<file path="src/rtl/mux_scan_serializer_if.sv">
// Load port, mux-stage hookup and serial output of the mux scan serializer.
interface mux_scan_serializer_if;
    logic       load_valid;
    logic       load_ready;
    logic [7:0] load_data;
    logic [7:0] mux_data;
    logic [2:0] sel;
    logic       mux_o;
    logic       ser_out;
    logic       ser_valid;
    logic       ser_last;
    logic       busy;

    // Environment side: load source, external 8:1 mux and serial sink.
    modport master (
        output load_valid,
        output load_data,
        output mux_o,
        input  load_ready,
        input  mux_data,
        input  sel,
        input  ser_out,
        input  ser_valid,
        input  ser_last,
        input  busy
    );

    // Serializer side.
    modport slave (
        input  load_valid,
        input  load_data,
        input  mux_o,
        output load_ready,
        output mux_data,
        output sel,
        output ser_out,
        output ser_valid,
        output ser_last,
        output busy
    );
endinterface

</file>
<file path="src/rtl/mux_scan_serializer.sv">
// Upstream driver for an 8:1 mux stage: holds a loaded word on the mux data inputs, walks the
// select through all 8 positions and registers the mux output into a framed serial bitstream.
module mux_scan_serializer #(
    parameter int unsigned MSB_FIRST  = 0,
    parameter logic        IDLE_LEVEL = 1'b1
) (
    input  logic                        clk,
    input  logic                        rst,
    mux_scan_serializer_if.slave        bus
);
    localparam logic [2:0] SelFirst = (MSB_FIRST != 0) ? 3'd7 : 3'd0;
    localparam logic [2:0] SelLast  = (MSB_FIRST != 0) ? 3'd0 : 3'd7;
    // Adding 3'd7 in 3 bits is a decrement, so one adder covers both directions.
    localparam logic [2:0] SelStep  = (MSB_FIRST != 0) ? 3'd7 : 3'd1;

    localparam logic StIdle  = 1'b0;
    localparam logic StShift = 1'b1;

    logic       state_q,     state_d;
    logic [2:0] sel_q,       sel_d;
    logic [7:0] mux_data_q,  mux_data_d;
    logic       ser_out_q,   ser_out_d;
    logic       ser_valid_q, ser_valid_d;
    logic       ser_last_q,  ser_last_d;

    logic load_ready;
    logic accept;
    logic at_last;

    // Load handshake: ready in IDLE or on the final select position for gapless reload.
    always_comb begin
        at_last    = (sel_q == SelLast);
        load_ready = !rst && ((state_q == StIdle) || ((state_q == StShift) && at_last));
        accept     = bus.load_valid && load_ready;
    end

    // Next-state logic for the IDLE/SHIFT sequencer and the serial output register.
    always_comb begin
        state_d     = state_q;
        sel_d       = sel_q;
        mux_data_d  = mux_data_q;
        ser_out_d   = ser_out_q;
        ser_valid_d = ser_valid_q;
        ser_last_d  = ser_last_q;

        if (state_q == StShift) begin
            // The mux output reflects the current select, so it is captured this cycle.
            ser_out_d   = bus.mux_o;
            ser_valid_d = 1'b1;
            ser_last_d  = at_last;
            if (!at_last) begin
                sel_d = sel_q + SelStep;
            end else begin
                sel_d = SelFirst;
                if (accept) begin
                    mux_data_d = bus.load_data;
                end else begin
                    state_d = StIdle;
                end
            end
        end else begin
            ser_out_d   = IDLE_LEVEL;
            ser_valid_d = 1'b0;
            ser_last_d  = 1'b0;
            sel_d       = SelFirst;
            if (accept) begin
                mux_data_d = bus.load_data;
                state_d    = StShift;
            end
        end
    end

    // State registers with synchronous active-high reset.
    always_ff @(posedge clk) begin
        if (rst) begin
            state_q     <= StIdle;
            sel_q       <= SelFirst;
            mux_data_q  <= 8'h00;
            ser_out_q   <= IDLE_LEVEL;
            ser_valid_q <= 1'b0;
            ser_last_q  <= 1'b0;
        end else begin
            state_q     <= state_d;
            sel_q       <= sel_d;
            mux_data_q  <= mux_data_d;
            ser_out_q   <= ser_out_d;
            ser_valid_q <= ser_valid_d;
            ser_last_q  <= ser_last_d;
        end
    end

    // Drive the interface outputs from registered state.
    always_comb begin
        bus.load_ready = load_ready;
        bus.mux_data   = mux_data_q;
        bus.sel        = sel_q;
        bus.ser_out    = ser_out_q;
        bus.ser_valid  = ser_valid_q;
        bus.ser_last   = ser_last_q;
        bus.busy       = (state_q == StShift);
    end
endmodule

</file>
<file path="src/flat_wrapper.sv">
// flat-port wrapper written by rule: the top's interface ports become plain ports
module mux_scan_serializer_flat 
#(
    parameter int unsigned MSB_FIRST  = 0,
    parameter logic        IDLE_LEVEL = 1'b1
)
  (clk, rst, bus_load_valid, bus_load_data, bus_mux_o, bus_load_ready, bus_mux_data, bus_sel, bus_ser_out, bus_ser_valid, bus_ser_last, bus_busy);
  mux_scan_serializer_if bus_i ();
  input  logic clk;
  input  logic rst;
  input wire logic [$bits(bus_i.load_valid)-1:0] bus_load_valid;
  input wire logic [$bits(bus_i.load_data)-1:0] bus_load_data;
  input wire logic [$bits(bus_i.mux_o)-1:0] bus_mux_o;
  output wire logic [$bits(bus_i.load_ready)-1:0] bus_load_ready;
  output wire logic [$bits(bus_i.mux_data)-1:0] bus_mux_data;
  output wire logic [$bits(bus_i.sel)-1:0] bus_sel;
  output wire logic [$bits(bus_i.ser_out)-1:0] bus_ser_out;
  output wire logic [$bits(bus_i.ser_valid)-1:0] bus_ser_valid;
  output wire logic [$bits(bus_i.ser_last)-1:0] bus_ser_last;
  output wire logic [$bits(bus_i.busy)-1:0] bus_busy;
  assign bus_i.load_valid = bus_load_valid;
  assign bus_i.load_data = bus_load_data;
  assign bus_i.mux_o = bus_mux_o;
  assign bus_load_ready = bus_i.load_ready;
  assign bus_mux_data = bus_i.mux_data;
  assign bus_sel = bus_i.sel;
  assign bus_ser_out = bus_i.ser_out;
  assign bus_ser_valid = bus_i.ser_valid;
  assign bus_ser_last = bus_i.ser_last;
  assign bus_busy = bus_i.busy;
  mux_scan_serializer #(.MSB_FIRST(MSB_FIRST), .IDLE_LEVEL(IDLE_LEVEL)) u_core (.clk(clk), .rst(rst), .bus(bus_i));
endmodule
</file>
<file path="config.mk">
export PLATFORM = asap7
export DESIGN_NAME = mux_scan_serializer_flat
export DESIGN_NICKNAME = d
export VERILOG_FILES = /design/src/rtl/mux_scan_serializer_if.sv /design/src/rtl/mux_scan_serializer.sv /design/src/flat_wrapper.sv
export SDC_FILE = /design/constraint.sdc
export NUM_CORES = 1
export LEC_CHECK = 0
export ABC_AREA = 1
export CAP_MARGIN = 20
export CELL_PAD_IN_SITES_DETAIL_PLACEMENT = 1
export CELL_PAD_IN_SITES_GLOBAL_PLACEMENT = 2
export CORE_AREA = 2 2 7.5 7.7
export CORNER = WC
export CTS_BUF_LIST = BUFx16f_ASAP7_75t_R
export DETAILED_ROUTE_END_ITERATION = 10
export DIE_AREA = 0 0 9.5 9.7
export DONT_BUFFER_PORTS = 1
export GPL_ROUTABILITY_DRIVEN = 0
export PLACE_DENSITY = 0.71
export SLEW_MARGIN = 20
export SYNTH_ARGS = -nofsm -noshare
export SYNTH_HDL_FRONTEND = slang
export SYNTH_SLANG_ARGS = --single-unit
</file>
<file path="constraint.sdc">
# times in ps, capacitances in fF
create_clock -name clk -period 346 [get_ports clk]
set_input_delay 69.2 -clock clk [delete_from_list [all_inputs] [get_ports clk]]
set_output_delay 69.2 -clock clk [all_outputs]
set_load 0.5 [all_outputs]
</file>
==> impl_metrics.json, run 1 <==
{
  "pin_count": 28,
  "avgSynthCellArea_um2": 0.122,
  "ys_top_cells_by_area": "DFFHQNx1, OAI21x1, INVx1",
  "insertion_delay_ps": 49,
  "rsz0062_at_grt": "false",
  "fmax_mhz": 3020,
  "syn-num-nets": 94,
  "status": "completed",
  "cts_resized": 0,
  "layout_setup_ws_ps": 15.4,
  "p_sw_share_pct": 20.3,
  "cp-start-kind": "flip-flop",
  "cts_tree": "built",
  "cts_root_buf": "BUFx16f",
  "drc_errors": 0,
  "fin_crit_ps": 331,
  "numCtsBuffers": 3,
  "slowest_stage": "DFFHQNx1",
  "top_usage_layer": "M2",
  "synth_area_um2": 9.97,
  "setup_viol": 0,
  "dp.cells": 122,
  "grt_util_m2_pct": 4.96,
  "maxSlewHeadroom_pct": 56.1,
  "finalSetupTns_ps": 0,
  "vias_per_cell": 4.71,
  "ys_warn_count": 1,
  "grt_use_m4_pct": 2.93,
  "hold_class": "in2reg",
  "crit_family": "flip-flops",
  "first_pass_iters": 2,
  "drt_iter0_drc": 10,
  "drive_above_1_share_pct": 14.0,
  "nFillCells": 188,
  "postRouteAntennaNets": 0,
  "crit_arrival_ps": 261,
  "whs_endpoint": "u_core.bus.ser_valid",
  "area_delta_synth_final_pct": 21.6,
  "die_w_um": 9.50,
  "p_sw_uw": 24.1,
  "antenna_cells": 0,
  "h-tree-depth": 1,
  "grt_pass1_wl_um": 320,
  "grt_overflow": 0,
  "rr_startpoint": "u_core.bus.sel[0]",
  "p_comb_share_pct": 7.6,
  "drv_slew": 0,
  "hpwlAfterDp_um": 164,
  "clkPwrFrac_pct": 53.6,
  "io_buffer_count": 0,
  "stdcell_count": 126,
  "crit_path_max_incr_delay_ps": 102,
  "yosysSeqAreaShare_pct": 43.9,
  "reg2reg_depth": 5,
  "grt_max_degree": 13,
  "final_core_utilization_pct": 41.6,
  "power.density_nw_per_um2": 9790,
  "maxCapViolations": 0,
  "die_area_um2": 92.2,
  "hold_start": "rst",
  "grt_use_m3_pct": 4.69,
  "cts.sinks": 15,
  "seqPwrFrac_pct": 38.8,
  "die_h_um": 9.70,
  "synth_top_cell_area_share_pct": 43.9,
  "ctsHoldBuffers": 0,
  "grt.total_usage_pct": 2.88,
  "postCtsSetupBuffers": 0,
  "grt_pass1_vias": 663,
  "hold_depth": 1,
  "start_util_pct": 34.2,
  "ys_types": 17,
  "worstMarginPinSlew_ps": 140,
  "ys_ff_latch": 15,
  "drt-total-wl_um": 196,
  "skew_ps": 1.18,
  "synth_area_leader_cell": "DFFHQNx1",
  "internal-power_uw": 94.5,
  "crit_required_ps": 277,
  "wl_per_cell_um": 1.56,
  "clk_path_buf_depth": 2,
  "crit_fanout": 5,
  "core_um2": 29.2,
  "clk_pin_slew_worst_paths_ps": 13,
  "endpoint_kind": "primary output",
  "r2r_end": "u_core.bus.mux_data[6]",
  "synthCells": 82,
  "crit_buf_inv": 0,
  "pre_cts_slack_ps": 39.6,
  "reg2reg_slack_ps": 44,
  "finalNetCount": 99,
  "worst-setup-path-type": "reg2out",
  "peakVddDrop_mv": 4.33,
  "leakagePower_nw": 146,
  "rows": 20,
  "via_count": 593,
  "finalHoldViolCount": 0,
  "timing.final.crit_share_pct": 95.5,
  "crit_chain": "NOR2x2 > AOI21x1 > NOR2x1"
}
worst max path at each step:
| stage | from | to | slack (ps) | cells after the start |
|---|---|---|---|---|
| final | u_core.bus.sel[0] | bus_load_ready | 15 | 3 |
| after global routing | u_core.bus.sel[0] | bus_load_ready | 0.8 | 3 |
| after CTS | u_core.bus.sel[0] | bus_load_ready | 9 | 3 |
| after detailed placement | u_core.bus.sel[0] | u_core.bus.mux_data[1] | 40 | 5 |
| after floorplan | u_core.bus.sel[0] | bus_load_ready | 46 | 4 |
| after global placement | u_core.bus.sel[0] | u_core.bus.mux_data[1] | 46 | 5 |
cell type report:
| cell class | count | area, um^2 | share of cell area (%) |
|---|---|---|---|
| clock buffers | 3 | 0.962 | 7.93 |
| clock inverters | 1 | 0.0437 | 0.361 |
| inverters | 26 | 1.27 | 10.5 |
| multi-input cells | 39 | 4.17 | 34.4 |
| flip-flops and latches | 15 | 4.37 | 36.1 |
| well taps | 40 | 1.17 | 9.62 |
| repair buffers | 2 | 0.146 | 1.20 |
state kept, by name (all words and copies together), names as in the netlist:
signal / flops
u_core.bus.mux_data: 8
u_core.bus.sel: 3
u_core.bus.busy: 1
u_core.bus.ser_last: 1
u_core.bus.ser_out: 1
u_core.bus.ser_valid: 1
placed cells by master (no fill, tap or decap):
cell and n:
INVx1 24, BUFx16f 3, AOI21x1 1, NAND2x1 1, OAI21x1 17, NOR2x2 1
INVx8 1, AND2x4 1, BUFx2 2, INVx2 2, AO21x1 2, DFFHQNx1 15
OR3x1 1, AND3x4 1, NOR2x1 10, AND2x2 1, AND3x1 3
power groups by stage:
| stage | sequential [mW] | combinational, mW | clock [mW] |
|---|---|---|---|
| after floorplan | 0.0467 | 0.00865 | 0 |
| after global placement | 0.0469 | 0.00926 | 0 |
| after detailed placement | 0.0470 | 0.00932 | 0 |
| after CTS | 0.0461 | 0.00934 | 0.0645 |
| after global routing | 0.0463 | 0.00983 | 0.0666 |
| final | 0.0461 | 0.00898 | 0.0637 |
synthesized netlist by cell type:
cell type and count:
AO21x1 2, OAI21x1 17, BUFx2 1, AND2x4 1, INVx8 1, NOR2x2 1, AOI21x1 1, BUFx3 1
NOR2x1 10, AND2x2 1, AND3x4 1, INVx2 2, NAND2x1 1, OR3x1 1, AND3x1 3, INVx1 23
DFFHQNx1 15
cell families after synthesis:
group,count (synthesis),synth area share (%)
simple gates,19,19.0
flops,15,43.9
buf+inv,28,14.3
compound gates,20,22.8
routing by layer:
metal	share of wire, %	wire length (um)	vias to the layer above
M5	8.2	16	0
M6	0	0	0
M4	17	33	17
M3	40	78	35
M1	-	-	250
M2	34	67	291
M7	0	0	-
through the flow:
step / cell area (um^2) / hold slack (ps) / total power [mW]
final: 12.1 / 18.5 / 0.119
after global routing: 12.1 / 18.0 / 0.123
after detailed placement: 11.1 / 71.5 / 0.0563
after floorplan: 9.97 / 67.2 / 0.0554
after CTS: 12.1 / 18.0 / 0.120
after global placement: 11.1 / 71.2 / 0.0562
Note: power is estimated with default switching activity, not from simulation.
==> run 2: changes to the inputs <==
==> constraint.sdc (replaced) <==
# times in ps, capacitances in fF
create_clock -name clk -period 346 [get_ports clk]
set_input_delay 51.9 -clock clk [delete_from_list [all_inputs] [get_ports clk]]
set_output_delay 51.9 -clock clk [all_outputs]
set_load 0.5 [all_outputs]
==> impl_metrics.json, run 2 (synthesis gave the netlist of run 1 again) <==
{
  "status": "completed",
  "hpwlAfterDp_um": 165,
  "setup_viol": 0,
  "total_power_uw": 119,
  "crit_fanout": 12,
  "whs_ps": 0.498,
  "crit_arrival_ps": 280,
  "reg2reg_slack_ps": 71,
  "antenna_cells": 0,
  "wl_per_cell_um": 1.55,
  "cts_root_buf": "BUFx16f",
  "skew_ps": 1.64,
  "clk_pin_slew_worst_paths_ps": 13,
  "start_util_pct": 34.2,
  "die_w_um": 9.50,
  "io_buffer_count": 0,
  "finalSetupTns_ps": 0,
  "timing.final.crit_share_pct": 95.9,
  "final_cell_mix": "INVx1, OAI21x1, DFFHQNx1",
  "grt_overflow": 0,
  "grt_max_degree": 13,
  "maxSlewHeadroom_pct": 56.9,
  "largest_reg_flops": 8,
  "crit_path_max_incr_delay_ps": 96,
  "numCtsBuffers": 3,
  "peakVddDrop_mv": 7.80,
  "critPathCapture": "bus_load_ready",
  "endpoint_kind": "primary output",
  "cp.depth": 4,
  "core_um2": 29.2,
  "crit_chain": "NOR2x2 > AOI21x1 > BUFx4f > NOR2x1",
  "insertion_delay_ps": 49,
  "dr_wl_m4_um": 29,
  "rows": 20,
  "rsz0062_at_grt": "false",
  "drive_above_1_share_pct": 15.1,
  "postRouteAntennaNets": 0,
  "wl_m2_um": 70,
  "r2r_end": "u_core.bus.mux_data[6]",
  "drt-total-wl_um": 195,
  "seq_area_um2": 4.37,
  "vias_per_cell": 4.75,
  "drv_slew": 0,
  "die_h_um": 9.70,
  "crit_family": "flip-flops",
  "placedInstanceArea_um2": 11.1,
  "die_area_um2": 92.2,
  "hold_depth": 1,
  "crit_path_start": "u_core.bus.sel[1]",
  "maxCapViolations": 0,
  "leakagePower_nw": 147,
  "grt.total_usage_pct": 2.67,
  "grt_pass1_vias": 631,
  "wl_m3_um": 80,
  "fin_area_um2": 12.2,
  "layout_commonest_cell": "INVx1",
  "reg2reg_depth": 4,
  "hold_class": "in2reg",
  "worstMarginPinSlew_ps": 138,
  "cts.sinks": 15,
  "fin_crit_ps": 332,
  "ctsHoldBuffers": 0,
  "nFillCells": 199,
  "clk_path_buf_depth": 2,
  "hold_start": "rst",
  "crit_buf_inv": 1,
  "drt_iter0_drc": 11,
  "first_pass_iters": 2,
  "cts_tree": "built",
  "fmax_mhz": 3010,
  "finalHoldViolCount": 0,
  "area_delta_synth_final_pct": 22.2,
  "worst-setup-path-type": "reg2out",
  "rr_startpoint": "u_core.bus.sel[1]",
  "via_count": 598,
  "power.density_nw_per_um2": 9800,
  "h-tree-depth": 1,
  "drc_errors": 0,
  "grt_pass1_wl_um": 308,
  "finalNetCount": 99,
  "cp-start-kind": "flip-flop",
  "crit_required_ps": 294,
  "slowest_stage": "DFFHQNx1",
  "multi_input_area_um2": 4.17,
  "pin_count": 28
}
-- run 2: cell types whose count changed in the layout (fill, tap and decap cells not counted) --
cell    before  now
BUFx4f       0    1
BUFx2        2    1
INVx1       24   23
INVx2        2    3
-- run 2: what timing repair did --
action / CTS / global route
gates cloned: 0 / 0
setup endpoints to repair: 1 / 1
setup buffers: 1 / 0
resized for setup: 0 / 1
hold endpoints to repair: 0 / 0
-- run 2: metrics by stage --
step / instances / setup WS [ps] / util, %
2_1_floorplan: 82 / 63.6 / -
3_3_place_gp: 121 / 57.9 / 38.0
3_5_place_dp: 121 / 53.6 / 38.0
4_1_cts: 126 / 5.87 / 41.7
5_1_grt: 126 / 2.40 / 41.8
6_report: 126 / 14.1 / 41.8
-- run 2: routing by layer --
metal | vias up | part of all wire, % | track usage, %
M7 | - | 0 | 0
M1 | 250 | - | -
M5 | 0 | 7.7 | 1.16
M2 | 299 | 36 | 4.80
M4 | 14 | 15 | 2.66
M3 | 35 | 41 | 4.69
M6 | 0 | 0 | 0
-- run 2: how the worst min path moves through the flow --
| stage | to | slack, ps |
|---|---|---|
| CTS | u_core.bus.ser_valid | 0.5 |
| detailed placement | u_core.bus.ser_valid | 54 |
| finish | u_core.bus.ser_valid | 0.5 |
| global placement | u_core.bus.ser_valid | 54 |
| global route | u_core.bus.ser_valid | 0.01 |
| floorplan | u_core.bus.ser_valid | 50 |
-- run 2: final cells by class --
class                           count  area share [%]
Clock inverter                      1           0.478
Inverter                           26            10.4
Sequential cell                    15            35.9
Timing Repair Buffer                2            1.56
Tap cell                           40            9.57
Multi-Input combinational cell     39            34.2
Clock buffer                        3            7.89
-- run 2: power by group --
group          internal (mW)  total (mW)  switching [mW]
sequential            0.0440      0.0460         0.00192
combinational        0.00341     0.00929         0.00579
clock                 0.0474      0.0643          0.0169
total                 0.0948       0.119          0.0246
==> run 3: changes to the inputs <==
--- a/config.mk
+++ b/config.mk
@@ -8,6 +8,6 @@
 export ABC_AREA = 1
-export CAP_MARGIN = 20
+export BUFFER_PORTS_ARGS = -buffer_cell BUFx2_ASAP7_75t_R
 export CELL_PAD_IN_SITES_DETAIL_PLACEMENT = 1
 export CELL_PAD_IN_SITES_GLOBAL_PLACEMENT = 2
-export CORE_AREA = 2 2 7.5 7.7
+export CORE_AREA = 2 2 8 8.2
 export CORNER = WC
@@ -15,6 +15,5 @@
 export DETAILED_ROUTE_END_ITERATION = 10
-export DIE_AREA = 0 0 9.5 9.7
-export DONT_BUFFER_PORTS = 1
+export DIE_AREA = 0 0 10 10.2
 export GPL_ROUTABILITY_DRIVEN = 0
-export PLACE_DENSITY = 0.71
+export PLACE_DENSITY = 0.73
 export SLEW_MARGIN = 20
--- a/constraint.sdc
+++ b/constraint.sdc
@@ -4,2 +4,2 @@
 set_output_delay 51.9 -clock clk [all_outputs]
-set_load 0.5 [all_outputs]
+set_load 1 [all_outputs]
==> impl_metrics.json, run 3 (synthesis gave the netlist of run 1 again) <==
{
  "status": "completed",
  "io_buffer_count": 27,
  "reg2reg_depth": 5,
  "drv_slew": 0,
  "timing.final.crit_share_pct": 95.8,
  "core_um2": 35.3,
  "fin_crit_ps": 331,
  "first_pass_iters": 2,
  "hold_start": "bus_load_data[5]",
  "rows": 22,
  "via_count": 726,
  "cp-start-kind": "flip-flop",
  "nFillCells": 241,
  "power.density_nw_per_um2": 8590,
  "cts_tree": "built",
  "final_cell_mix": "BUFx2, INVx1, OAI21x1",
  "postRouteAntennaNets": 0,
  "finalHoldViolCount": 0,
  "internal-power_uw": 98.2,
  "hpwlAfterDp_um": 182,
  "maxSlewHeadroom_pct": 57.9,
  "seqPwrFrac_pct": 36.6,
  "grt_max_degree": 10,
  "largest_reg_flops": 8,
  "p_comb_share_pct": 12.4,
  "numCtsBuffers": 3,
  "crit_required_ps": 294,
  "h-tree-depth": 1,
  "total_power_uw": 125,
  "rsz0062_at_grt": "false",
  "clk_path_buf_depth": 2,
  "hold_class": "in2reg",
  "die_w_um": 10,
  "grt_overflow": 0,
  "vias_per_cell": 4.48,
  "layout_commonest_cell": "BUFx2",
  "insertion_delay_ps": 49,
  "pre_cts_slack_ps": 28.1,
  "maxCapViolations": 0,
  "fin_area_um2": 14.6,
  "ctsHoldBuffers": 0,
  "rr_startpoint": "u_core.bus.sel[0]",
  "endpoint_kind": "primary output",
  "leakagePower_nw": 189,
  "area_delta_synth_final_pct": 46.2,
  "fmax_mhz": 3020,
  "antenna_cells": 0,
  "finalSetupTns_ps": 0,
  "drive_above_1_share_pct": 37.3,
  "final_core_utilization_pct": 41.3,
  "start_util_pct": 28.3,
  "die_area_um2": 102,
  "grt_pass1_vias": 728,
  "r2r_end": "u_core.bus.mux_data[1]",
  "worstMarginPinSlew_ps": 135,
  "clkPwrFrac_pct": 51.1,
  "drt_iter0_drc": 10,
  "grt_pass1_wl_um": 344,
  "setup_viol": 0,
  "drc_errors": 0,
  "cts_root_buf": "BUFx16f",
  "peakVddDrop_mv": 2.36,
  "reg2reg_slack_ps": 37,
  "p_sw_uw": 26.8,
  "clk_pin_slew_worst_paths_ps": 13,
  "grt.total_usage_pct": 2.70,
  "crit_fanout": 4,
  "finalNetCount": 131,
  "pin_count": 28,
  "hold_depth": 3,
  "die_h_um": 10.2,
  "placedInstanceArea_um2": 13.3,
  "wl_per_cell_um": 1.33,
  "crit_arrival_ps": 280,
  "whs_endpoint": "u_core.bus.mux_data[5]",
  "layout_setup_ws_ps": 14.6,
  "skew_ps": 1.70,
  "worst-setup-path-type": "reg2out",
  "p_sw_share_pct": 21.4,
  "drt-total-wl_um": 216,
  "cts.sinks": 15
}
run 3: changes by cell type in the layout (fill, tap and decap cells not counted):
cell,before,now
INVx2,3,2
INVx1,23,24
BUFx4f,1,0
BUFx2,1,34
run 3: power groups by stage:
stage | Clock (mW) | Combinational [mW] | Sequential (mW)
2_1_floorplan | 0 | 0.00917 | 0.0467
3_3_place_gp | 0 | 0.0152 | 0.0467
3_5_place_dp | 0 | 0.0153 | 0.0467
4_1_cts | 0.0645 | 0.0153 | 0.0459
5_1_grt | 0.0661 | 0.0166 | 0.0459
6_report | 0.0640 | 0.0155 | 0.0458
run 3: final cells by class:
cell class                 instances  area (um^2)  share of cell area, %
sequential                        15         4.37                   30.0
multi-input combinational         39         4.17                   28.6
timing repair buffer              34         2.48                   17.0
tap                               44         1.28                   8.80
inverter                          26         1.27                   8.70
clock buffer                       3        0.962                   6.60
clock inverter                     1       0.0437                  0.300
run 3: critical path, cell delays in order (launching register included):
cell	delay [ps]
DFFHQNx1	98
NOR2x2	35
AOI21x1	39
NOR2x1	23
BUFx2	34
run 3: repair_timing:
action | in CTS | in global routing
gates resized for setup | 0 | 0
setup buffers | 0 | 4
setup endpoints to repair | 0 | 1
run 3: per-stage QoR:
| step | hold WS (ps) | std cells |
|---|---|---|
| detailed placement | 86.0 | 154 |
| global placement | 85.4 | 154 |
| finish | 32.6 | 162 |
| CTS | 32.5 | 158 |
| floorplan | 49.9 | 82 |
| global route | 33.8 | 162 |
run 3: routing by layer:
layer / up-vias / share of wire [%] / wire length, um / GRT usage, %
M5: 0 / 11 / 23 / 2.39
M2: 356 / 38 / 83 / 5.03
M4: 21 / 4.2 / 9 / 0.874
M7: - / 0 / 0 / 0
M6: 0 / 0 / 0 / 0
M3: 35 / 45 / 98 / 5.05
M1: 314 / - / - / -
run 3: worst max path at each step:
stage | startpoint | to | slack (ps) | depth (start not counted)
detailed placement | u_core.bus.sel[0] | u_core.bus.mux_data[1] | 28 | 5
floorplan | u_core.bus.sel[0] | bus_load_ready | 60 | 4
CTS | u_core.bus.sel[0] | bus_load_ready | 6 | 4
global route | u_core.bus.sel[0] | bus_load_ready | 2 | 4
finish | u_core.bus.sel[0] | bus_load_ready | 15 | 4
global placement | u_core.bus.sel[0] | u_core.bus.mux_data[1] | 37 | 5
